### config.mk
export PLATFORM = asap7
export DESIGN_NAME = arith_arbiter
export DESIGN_NICKNAME = d
export VERILOG_FILES = /design/src/rtl/arith_arbiter.sv
export SDC_FILE = /design/constraint.sdc
export NUM_CORES = 1
export LEC_CHECK = 0
export BUFFER_PORTS_ARGS = -buffer_cell BUFx2_ASAP7_75t_R
export CELL_PAD_IN_SITES_DETAIL_PLACEMENT = 1
export CELL_PAD_IN_SITES_GLOBAL_PLACEMENT = 1
export CORE_AREA = 1 1 8.3 15.6
export CORNER = BC
export CTS_CLUSTER_DIAMETER = 15
export DETAILED_ROUTE_END_ITERATION = 10
export DIE_AREA = 0 0 9.3 16.6
export MAX_ROUTING_LAYER = M5
export PLACE_DENSITY_LB_ADDON = 0.1
export SLEW_MARGIN = 20
export SYNTH_ARGS = -nofsm -noshare
export SYNTH_HDL_FRONTEND = slang
export SYNTH_SLANG_ARGS = --single-unit
export TNS_END_PERCENT = 50
### constraint.sdc
# times in ps, capacitances in fF
create_clock -name clk -period 420 [get_ports clk]
set_input_delay 42 -clock clk [delete_from_list [all_inputs] [get_ports clk]]
set_output_delay 42 -clock clk [all_outputs]
set_load 2 [all_outputs]
### src/rtl/arith_arbiter.sv
// Round-robin arbiter sharing one registered N-bit signed add/sub/neg datapath between two requesters.
// Optional grant statistics counters are enabled by defining ARITH_ARB_STATS_EN.
module arith_arbiter #(
    parameter int N = 8
) (
    input  logic         clk,
    input  logic         rst,
    input  logic         req0_valid,
    output logic         req0_ready,
    input  logic [N-1:0] req0_a,
    input  logic [N-1:0] req0_b,
    input  logic [1:0]   req0_op,
    input  logic         req1_valid,
    output logic         req1_ready,
    input  logic [N-1:0] req1_a,
    input  logic [N-1:0] req1_b,
    input  logic [1:0]   req1_op,
    output logic         rsp_valid,
    input  logic         rsp_ready,
    output logic         rsp_id,
    output logic [N-1:0] rsp_result,
    output logic         rsp_carry,
    output logic         rsp_ovf,
    output logic         rsp_zero,
    output logic         rsp_lt,
    output logic         rsp_gt,
    output logic         rsp_eq
`ifdef ARITH_ARB_STATS_EN
    ,
    output logic [15:0]  grant_cnt0,
    output logic [15:0]  grant_cnt1
`endif
);

    typedef enum logic [1:0] {
        IDLE,
        EXEC,
        RESP
    } state_t;

    state_t       state;
    state_t       state_next;
    logic         rr_ptr;
    logic [N-1:0] a_q;
    logic [N-1:0] b_q;
    logic [1:0]   op_q;
    logic         id_q;

    logic         grant0;
    logic         grant1;
    logic         is_add;
    logic [N-1:0] x;
    logic [N-1:0] y;
    logic         cin;
    logic [N:0]   sum;
    logic         ovf;

    // Grants only in IDLE; rr_ptr breaks the tie when both requesters are valid.
    always_comb begin
        grant0 = 1'b0;
        grant1 = 1'b0;
        if (state == IDLE && !rst) begin
            if (req0_valid && (!req1_valid || !rr_ptr)) begin
                grant0 = 1'b1;
            end else if (req1_valid) begin
                grant1 = 1'b1;
            end
        end
    end

    assign req0_ready = grant0;
    assign req1_ready = grant1;

    // Overflow for NEG deliberately uses the captured A sign, like SUB.
    always_comb begin
        is_add = ~op_q[0];
        x      = (op_q == 2'b11) ? '0 : a_q;
        y      = is_add ? b_q : ~b_q;
        cin    = ~is_add;
        sum    = {1'b0, x} + {1'b0, y} + {{N{1'b0}}, cin};
        if (is_add) begin
            ovf = (a_q[N-1] == b_q[N-1]) && (sum[N-1] != a_q[N-1]);
        end else begin
            ovf = (a_q[N-1] != b_q[N-1]) && (sum[N-1] != a_q[N-1]);
        end
    end

    always_comb begin
        state_next = state;
        case (state)
            IDLE:    if (grant0 || grant1) state_next = EXEC;
            EXEC:    state_next = RESP;
            RESP:    if (rsp_ready) state_next = IDLE;
            default: state_next = IDLE;
        endcase
    end

    always_ff @(posedge clk) begin
        if (rst) begin
            state      <= IDLE;
            rr_ptr     <= 1'b0;
            a_q        <= '0;
            b_q        <= '0;
            op_q       <= 2'b00;
            id_q       <= 1'b0;
            rsp_valid  <= 1'b0;
            rsp_id     <= 1'b0;
            rsp_result <= '0;
            rsp_carry  <= 1'b0;
            rsp_ovf    <= 1'b0;
            rsp_zero   <= 1'b0;
            rsp_lt     <= 1'b0;
            rsp_gt     <= 1'b0;
            rsp_eq     <= 1'b0;
        end else begin
            state <= state_next;
            case (state)
                IDLE: begin
                    if (grant0) begin
                        a_q  <= req0_a;
                        b_q  <= req0_b;
                        op_q <= req0_op;
                        id_q <= 1'b0;
                    end else if (grant1) begin
                        a_q  <= req1_a;
                        b_q  <= req1_b;
                        op_q <= req1_op;
                        id_q <= 1'b1;
                    end
                end
                EXEC: begin
                    rsp_valid  <= 1'b1;
                    rsp_id     <= id_q;
                    rsp_result <= sum[N-1:0];
                    rsp_carry  <= sum[N];
                    rsp_ovf    <= ovf;
                    rsp_zero   <= (sum[N-1:0] == '0);
                    rsp_lt     <= ($signed(a_q) <  $signed(b_q));
                    rsp_gt     <= ($signed(a_q) >  $signed(b_q));
                    rsp_eq     <= (a_q == b_q);
                end
                RESP: begin
                    if (rsp_ready) begin
                        rsp_valid <= 1'b0;
                        rr_ptr    <= ~rsp_id;
                    end
                end
                default: ;
            endcase
        end
    end

`ifdef ARITH_ARB_STATS_EN
    // Saturating per-requester accept counters.
    always_ff @(posedge clk) begin
        if (rst) begin
            grant_cnt0 <= 16'h0000;
            grant_cnt1 <= 16'h0000;
        end else begin
            if (grant0 && grant_cnt0 != 16'hFFFF) grant_cnt0 <= grant_cnt0 + 16'd1;
            if (grant1 && grant_cnt1 != 16'hFFFF) grant_cnt1 <= grant_cnt1 + 16'd1;
        end
    end
`endif

endmodule

==> impl_metrics.yaml, run 1 <==
outcome:
  status: "finished, final reports clean"
clock_tree:
  hold_buffers: 0
  cts_tree: "built"
  cts.sinks: 38
  cts_buffer_depth: 2
  root_buffer: "BUFx4"
  cts_made_buffers: 5
  path_clk_slew_ps: 19
  cts_max_level: 2
  cts_resized: 0
  post-cts-setup-buffer-count: 0
  insertion_delay_ps: 43
placement:
  dp_hpwl_um: 730
  place.gp.congestion: 0.525
  placed_cell_area_um2: 45.5
  portBuffers: 58
  post-place-ws_ps: 101
power_and_ir_drop:
  ir_drop_mv: 3.73
  power_density_mw_per_mm2: 10500
  power.switching_uw: 150
  p_clk_frac: 0.269
  p_seq_frac: 0.366
  intPower_uw: 339
  p_comb_frac: 0.364
  p_leak_nw: 29.6
  switching_share: 0.308
route:
  vias_per_cell: 6.14
  wl_m4_um: 32
  ant_nets: 0
  route.m3.wl_um: 527
  drc: 0
  drt-m2-wl_um: 313
  drtPass1Iterations: 3
  postRouteWirelength_um: 908
  wire_per_inst_um: 1.87
  drtIter0Drc: 67
  vias: 2984
setup_path:
  end_kind: "flop"
  critical_path.top_delay_family: "simple AND/OR/NAND/NOR gates"
  crit_arrival_ps: 354
  crit_type: "flop to flop"
  cp_slowest_cell: "DFFHQNx1"
  path_common_cell: "AND4x1"
  crit_chain: "NOR2x1, OR3x1, OAI21x1, FAx1, INVx1, OA211x2, AO22x1, XNOR2x2, AND4x1, AND4x1, AO31x2"
  cp.buffers_inverters: 1
  cp.required_ps: 455
  start_kind: "flop"
  crit_fanout: 13
  crit_cells: 11
  reg2reg_depth: 11
  cpPeakStageDelay_ps: 73
timing:
  period_minus_slack_ps: 319
  max-slew-margin-rel: 0.510
  setup_violations: 0
  max_freq_mhz: 3140
  final.period_utilization: 0.759
  finalWorstSetupSlack_ps: 101
  slew_violations: 0
  tightest_slew_ps: 157
  fin_worst_skew_ps: 2.62
  hold_ws_ps: 14.3
  rsz0062_at_grt: "false"
  finalSetupTns_ps: 0
  finalHoldViolations: 0
global_routing:
  grt_start_max_net_pins: 34
  grt_overflow: 0
  top_usage_layer: "M3"
  grt_use_m2: 0.126
  grt_pass1_vias: 3076
  use_m4: 0.0174
  m3_usage: 0.184
  grt_usage: 0.0967
  grt_pass1_wl_mm: 1.47
flow_run:
  cap_viol_max_count: 0
finish:
  layout.nets: 421
  diodes: 0
  area_growth_pct: 16.1
  final_core_util: 0.452
  drive_gt1_frac: 0.453
  fin_area_um2: 46.8
floorplan:
  rows: 53
  dieArea_um2: 154
  initial_core_util: 0.389
  dieWidth_um: 9.30
  die_h_um: 16.6
  core_um2: 104
  ioPinCount: 59
synth:
  ys_top_cells_by_area: "DFFHQNx1, OA211x2, NAND2x1"
  synth.avg_cell_area_um2: 0.118
  synth_seq_area_share: 0.275
  synth.top_cell.area_share: 0.275
  netlist_instances: 341
  ys.flop_type: "DFFHQNx1"
  synth_top_area_cell: "DFFHQNx1"
  ys_warn_count: 1
  async_reset_ff_frac: 0
  yosysUniqueCellTypes: 37
  synth_common_cells: "INVx1, DFFHQNx1, NAND2x1, OA211x2, AO21x1"
  syn_area_um2: 40.3
  post-synth-top-count-cell: "INVx1"
  ys_ff_latch: 38
  synth_nets: 383
worst_hold_path:
  whs_path_depth: 2
  min_path_type: "input port to flop"
cell type report:
type | instances | area, um2
inverter | 43 | 1.95
multi-input combinational | 231 | 25.0
fill | 740 | 56.7
clock buffer | 8 | 1.30
tap | 106 | 3.09
timing repair buffer | 60 | 4.40
sequential | 38 | 11.1
cells in the final DEF, fill, tap and decap left out, types with 2 or more instances in the layout:
cell      instances
OAI21x1           8
AO21x1           33
INVx1            39
AOI211x1          3
AND4x1            4
BUFx4             5
XNOR2x2          14
NAND2x1          38
AND5x1            2
MAJx2             3
OR3x1            14
AND3x1            7
AND2x2           24
INVx2             3
OA31x2            2
OA211x2          35
BUFx3             2
BUFx2            58
DFFHQNx1         38
AOI21x1           4
NOR2x1            5
OR4x1             5
OA21x2           10
OAI22x1           3
XOR2x2            7
power by group through the flow:
stage                     registers (mW)  logic, mW  clock network [mW]
after floorplan                    0.170      0.169                   0
after global placement             0.184      0.179                   0
after detailed placement           0.184      0.180                   0
after CTS                          0.179      0.180               0.134
after global routing               0.181      0.187               0.137
final                              0.179      0.178               0.132
sequential cells by signal, indices dropped and copies added, names as in the netlist, 2 cells and up:
name	cells
state	2
a_q	8
op_q	2
rsp_result	8
b_q	8
logic make-up after synthesis:
kind of cell,Yosys count,synth area share
AO/OA/AOI/OAI,105,0.296
AND/OR/NAND/NOR,101,0.226
buffers and inverters,72,0.106
flip-flops,38,0.275
XOR/XNOR,21,0.0835
adder cells (fa/ha/maj),4,0.0148
per-stage QoR:
step	cells	power, mW
after floorplan	341	0.339
after global placement	478	0.363
after CTS	486	0.494
final	486	0.489
after global routing	486	0.505
after detailed placement	478	0.364
worst paths after layout:
path	end	startpoint	slack, ps
max	rsp_zero	op_q[0]	101
min	state[1]	rst	14
max reg2reg	rsp_zero	op_q[0]	101
min reg2reg	rsp_result[0]	rsp_result[0]	41
worst register-to-register path, stage delays in order, from the launching register on:
cell and delay (ps):
DFFHQNx1 73, NOR2x1 36, OR3x1 32, OAI21x1 10
FAx1 18, INVx1 13, OA211x2 20, AO22x1 21
XNOR2x2 24, AND4x1 22, AND4x1 25, AO31x2 16
routing by layer:
layer	part of all wire	vias up
M1	-	1232
M2	0.34	1643
M3	0.58	77
M4	0.035	32
M5	0.037	0
M6	0	0
M7	0	-
Power figures use the tool's default switching activity.
==> run 2: changes to the inputs <==
CORE_AREA = 1 1 8.3 15.7   (was 1 1 8.3 15.6)
DIE_AREA = 0 0 9.3 16.7   (was 0 0 9.3 16.6)
clock period = 272 ps   (was 420 ps; I/O delays follow)
==> impl_metrics.yaml, run 2 (synthesis results as in run 1) <==
power_and_ir_drop:
  power_density_mw_per_mm2: 14500
  p_leak_nw: 31.1
  ir_drop_mv: 2.90
clock_tree:
  cts_max_level: 2
  root_buffer: "BUFx4"
  cts_tree: "built"
  cts_buffer_depth: 2
  insertion_delay_ps: 42
  path_clk_slew_ps: 17
  cts.sinks: 38
  cts_made_buffers: 5
timing:
  fin_worst_skew_ps: 2.24
  final.period_utilization: 0.966
  period_minus_slack_ps: 263
  finalSetupTns_ps: 0
  tightest_slew_ps: 99.9
  max-slew-margin-rel: 0.688
  rsz0062_at_grt: "false"
  finalHoldViolations: 0
  slew_violations: 0
  setup_violations: 0
  finalWorstSetupSlack_ps: 9.29
  max_freq_mhz: 3810
route:
  wire_per_inst_um: 1.82
  drtPass1Iterations: 4
  ant_nets: 0
  drc: 0
  drtIter0Drc: 82
  postRouteWirelength_um: 914
  vias_per_cell: 6.16
  vias: 3097
finish:
  area_growth_pct: 18.7
  final_cell_mix: "BUFx2, INVx1, NAND2x1"
  drive_gt1_frac: 0.484
  mostFrequentLayoutCell: "BUFx2"
  fin_area_um2: 47.9
  diodes: 0
  fillers: 732
  multi_input_area_um2: 25.1
  reg_top3: "a_q x8, b_q x8, rsp_result x8"
  layout.nets: 437
  regArea_um2: 11.1
placement:
  placed_cell_area_um2: 47.1
  place.gp.congestion: 0.587
  post-place-ws_ps: -1.57
  portBuffers: 58
  dp_hpwl_um: 735
floorplan:
  ioPinCount: 59
  die_h_um: 16.7
  dieWidth_um: 9.30
  dieArea_um2: 155
  core_um2: 106
  rows: 54
  initial_core_util: 0.382
global_routing:
  grt_overflow: 0
  grt_start_max_net_pins: 39
  grt_usage: 0.0959
  grt_pass1_wl_mm: 1.46
  grt_pass1_vias: 3201
setup_path:
  cpPeakStageDelay_ps: 46
  crit_chain: "BUFx3, INVx2, OR4x1, OA211x2, AO22x2, XNOR2x2, AND4x1, AND4x1, AO31x2"
  cp.buffers_inverters: 2
  crit_fanout: 12
  crit_arrival_ps: 298
  crit_type: "flop to flop"
  critical_path.top_delay_family: "simple AND/OR/NAND/NOR gates"
  end_kind: "flop"
  cp.required_ps: 307
  start_kind: "flop"
  path_common_cell: "AND4x1"
  cp_slowest_cell: "DFFHQNx1"
outcome:
  status: "finished, final reports clean"
flow_run:
  cap_viol_max_count: 0
worst_hold_path:
  min_path_type: "input port to flop"
## run 2: path summary, 6_finish.rpt
kind                                    start            end  slack [ps]  cells after the start
worst max-delay path                  op_q[1]       rsp_zero           9                      9
worst min-delay path                rsp_ready       state[1]           3                      3
worst max register to register        op_q[1]       rsp_zero           9                      9
worst min register to register  rsp_result[0]  rsp_result[0]          41                      1
## run 2: worst register-to-register path, stage delays in order (launching register included)
cell and delay (ps):
DFFHQNx1 46, BUFx3 26, INVx2 20, OR4x1 29, OA211x2 29, AO22x2 22, XNOR2x2 22, AND4x1 22
AND4x1 23, AO31x2 16
## run 2: report_power, final
| group | leakage, nW | internal (mW) | switching (mW) | total, mW |
|---|---|---|---|---|
| Combinational | 24.3 | 0.162 | 0.137 | 0.299 |
| Clock | 0.516 | 0.0550 | 0.0731 | 0.128 |
| Sequential | 6.23 | 0.244 | 0.0226 | 0.267 |
| Total | 31.1 | 0.461 | 0.233 | 0.693 |
## run 2: what timing repair did
| item | CTS | global route |
|---|---|---|
| hold buffers | 1 | 0 |
| gates resized for setup | 0 | 2 |
| endpoints found under the setup margin | 0 | 1 |
| setup buffers | 0 | 0 |
| endpoints found under the hold margin | 1 | 0 |
## run 2: metrics by stage
step | power, mW | utilization | std cells | hold slack [ps]
after detailed placement | 0.575 | 0.446 | 495 | 40.4
after floorplan | 0.525 | - | 341 | 35.0
final | 0.693 | 0.454 | 503 | 3.12
after CTS | 0.698 | 0.454 | 503 | 1.81
after global placement | 0.573 | 0.446 | 495 | 40.8
after global routing | 0.717 | 0.454 | 503 | 1.74
## run 2: final cells by class
cell class	count	area share
inverter	43	0.0411
clock inverter	1	0.00152
tap	108	0.0658
timing repair buffer	76	0.123
sequential	38	0.232
clock buffer	6	0.0131
multi-input combinational	231	0.523
## run 2: routing by layer
metal  vias up  global-route usage  wire (um)
M2        1682               0.139        326
M5           0              0.0303         48
M7           -                   -          0
M3         104               0.171        512
M4          48              0.0128         26
M1        1263                   -          -
M6           0                   -          0
==> run 3: changes to the inputs <==
CORE_AREA = 1 1 13.3 9.9   (was 1 1 8.3 15.7)
DIE_AREA = 0 0 14.3 10.9   (was 0 0 9.3 16.7)
PLACE_DENSITY_LB_ADDON = 0.3   (was 0.1)
==> impl_metrics.yaml, run 3 (synthesis results as in run 1) <==
outcome:
  status: "finished, final reports clean"
setup_path:
  cp.required_ps: 308
  cp_slowest_cell: "DFFHQNx2"
  crit_type: "flop to flop"
  rrSetupSlack_ps: 7
  cp.buffers_inverters: 1
  cpPeakStageDelay_ps: 54
  critical_path.top_delay_family: "compound AO/OA/AOI/OAI gates"
  crit_fanout: 4
  rr_startpoint: "op_q[0]"
  crit_chain: "NOR2x2, OR3x1, OAI21x1, FAx1, INVx1, OA211x2, AO22x2, XNOR2x2, AND4x1, AND4x1, AO31x2"
  crit_cells: 11
  crit_arrival_ps: 300
  start_kind: "flop"
  reg2reg_depth: 11
  r2r-end: "rsp_zero"
  path_common_cell: "AND4x1"
  end_kind: "flop"
worst_hold_path:
  min_path_type: "input port to flop"
  worst_hold_startpoint: "rst"
  whs_endpoint: "rsp_result[7]"
  whs_path_depth: 2
timing:
  hold_ws_ps: 2.47
  max_freq_mhz: 3780
  finalHoldViolations: 0
  period_minus_slack_ps: 265
  tightest_slew_ps: 87.0
  final.period_utilization: 0.973
  rsz0062_at_grt: "true"
  max-slew-margin-rel: 0.728
  setup_violations: 0
  slew_violations: 0
  fin_worst_skew_ps: 2.17
route:
  drtIter0Drc: 102
  vias_per_cell: 6.88
  postRouteWirelength_um: 889
  wire_per_inst_um: 1.95
  ant_nets: 0
  drtPass1Iterations: 4
  drc: 0
  vias: 3142
floorplan:
  ioPinCount: 59
  dieWidth_um: 14.3
  dieArea_um2: 156
  core_um2: 106
  initial_core_util: 0.381
  rows: 32
  die_h_um: 10.9
global_routing:
  top_usage_layer: "M2"
  grt_pass1_wl_mm: 1.44
  grt_usage: 0.0913
  grt_overflow: 0
  m3_usage: 0.122
  grt_start_max_net_pins: 39
  use_m4: 0.0216
  grt_pass1_vias: 3075
  grt_use_m2: 0.179
finish:
  fillers: 737
  fin_area_um2: 46.9
  area_growth_pct: 16.3
  drive_gt1_frac: 0.481
  layout.nets: 434
  reg_top3: "a_q x8, b_q x8, rsp_result x8"
  diodes: 0
  final_cell_mix: "BUFx2, INVx1, NAND2x1"
  mostFrequentLayoutCell: "BUFx2"
power_and_ir_drop:
  p_leak_nw: 31.3
  ir_drop_mv: 4.27
  power_density_mw_per_mm2: 16300
clock_tree:
  hold_buffers: 0
  cts_made_buffers: 5
  cts_tree: "built"
  cts_max_level: 2
  insertion_delay_ps: 42
  root_buffer: "BUFx4"
  cts_buffer_depth: 2
  path_clk_slew_ps: 18
  cts.sinks: 38
flow_run:
  cap_viol_max_count: 0
placement:
  dp_hpwl_um: 702
  portBuffers: 58
  place.gp.congestion: 0.602
  placed_cell_area_um2: 45.6
run 3: timing repair:
action / CTS / global route
gates resized for setup: 0 / 2
setup endpoints to repair: 0 / 3
endpoints found under the hold margin: 0 / 0
setup buffers: 0 / 0
run 3: area by class of cell:
cell class | count | area (um2) | share of cell area
multi-input combinational | 231 | 25.1 | 0.535
clock buffer | 8 | 1.30 | 0.0277
sequential | 38 | 11.1 | 0.237
inverter | 43 | 1.95 | 0.0417
timing repair buffer | 73 | 5.60 | 0.119
tap | 64 | 1.87 | 0.0398
run 3: metrics by stage:
step / setup TNS (ps) / worst slack (ps) / instances / power (mW) / util
5_1_grt: -0.791 / -0.791 / 457 / 0.788 / 0.443
2_1_floorplan: -34.3 / -17.3 / 341 / 0.525 / -
6_report: 0 / 7.29 / 457 / 0.765 / 0.443
3_3_place_gp: 0 / 6.96 / 449 / 0.568 / 0.430
4_1_cts: 0 / 5.54 / 457 / 0.769 / 0.442
3_5_place_dp: 0 / 2.71 / 449 / 0.570 / 0.430
run 3: power breakdown:
| group | switching, mW | internal (mW) | total (mW) |
|---|---|---|---|
| Sequential | 0.0236 | 0.244 | 0.267 |
| Clock | 0.0783 | 0.126 | 0.205 |
| Combinational | 0.134 | 0.160 | 0.293 |
| Total | 0.236 | 0.530 | 0.765 |
run 3: worst max-delay path by stage:
| stage | startpoint | to | slack (ps) |
|---|---|---|---|
| final | op_q[0] | rsp_zero | 7 |
| after global routing | op_q[0] | rsp_zero | -0.8 |
| after CTS | op_q[0] | rsp_zero | 6 |
| after detailed placement | op_q[0] | rsp_zero | 3 |
| after global placement | op_q[0] | rsp_zero | 7 |
| after floorplan | op_q[0] | rsp_zero | -17 |
run 3: layer usage:
layer | vias up | routed length [um]
M1 | 1258 | -
M2 | 1700 | 427
M3 | 150 | 373
M4 | 34 | 58
M5 | 0 | 29
M6 | 0 | 0
M7 | - | 0
run 3: worst reg2reg max path: cells and delay by family (launching register included):
family                     cells  stage delay [ps]
xor gates and xnor gates       1               22
adders and majority gates      1               17
AOI/OAI and AO/OA              4               77
buffers and inverters          1               13
DFF                            1               54
and+or+nand+nor                4               75
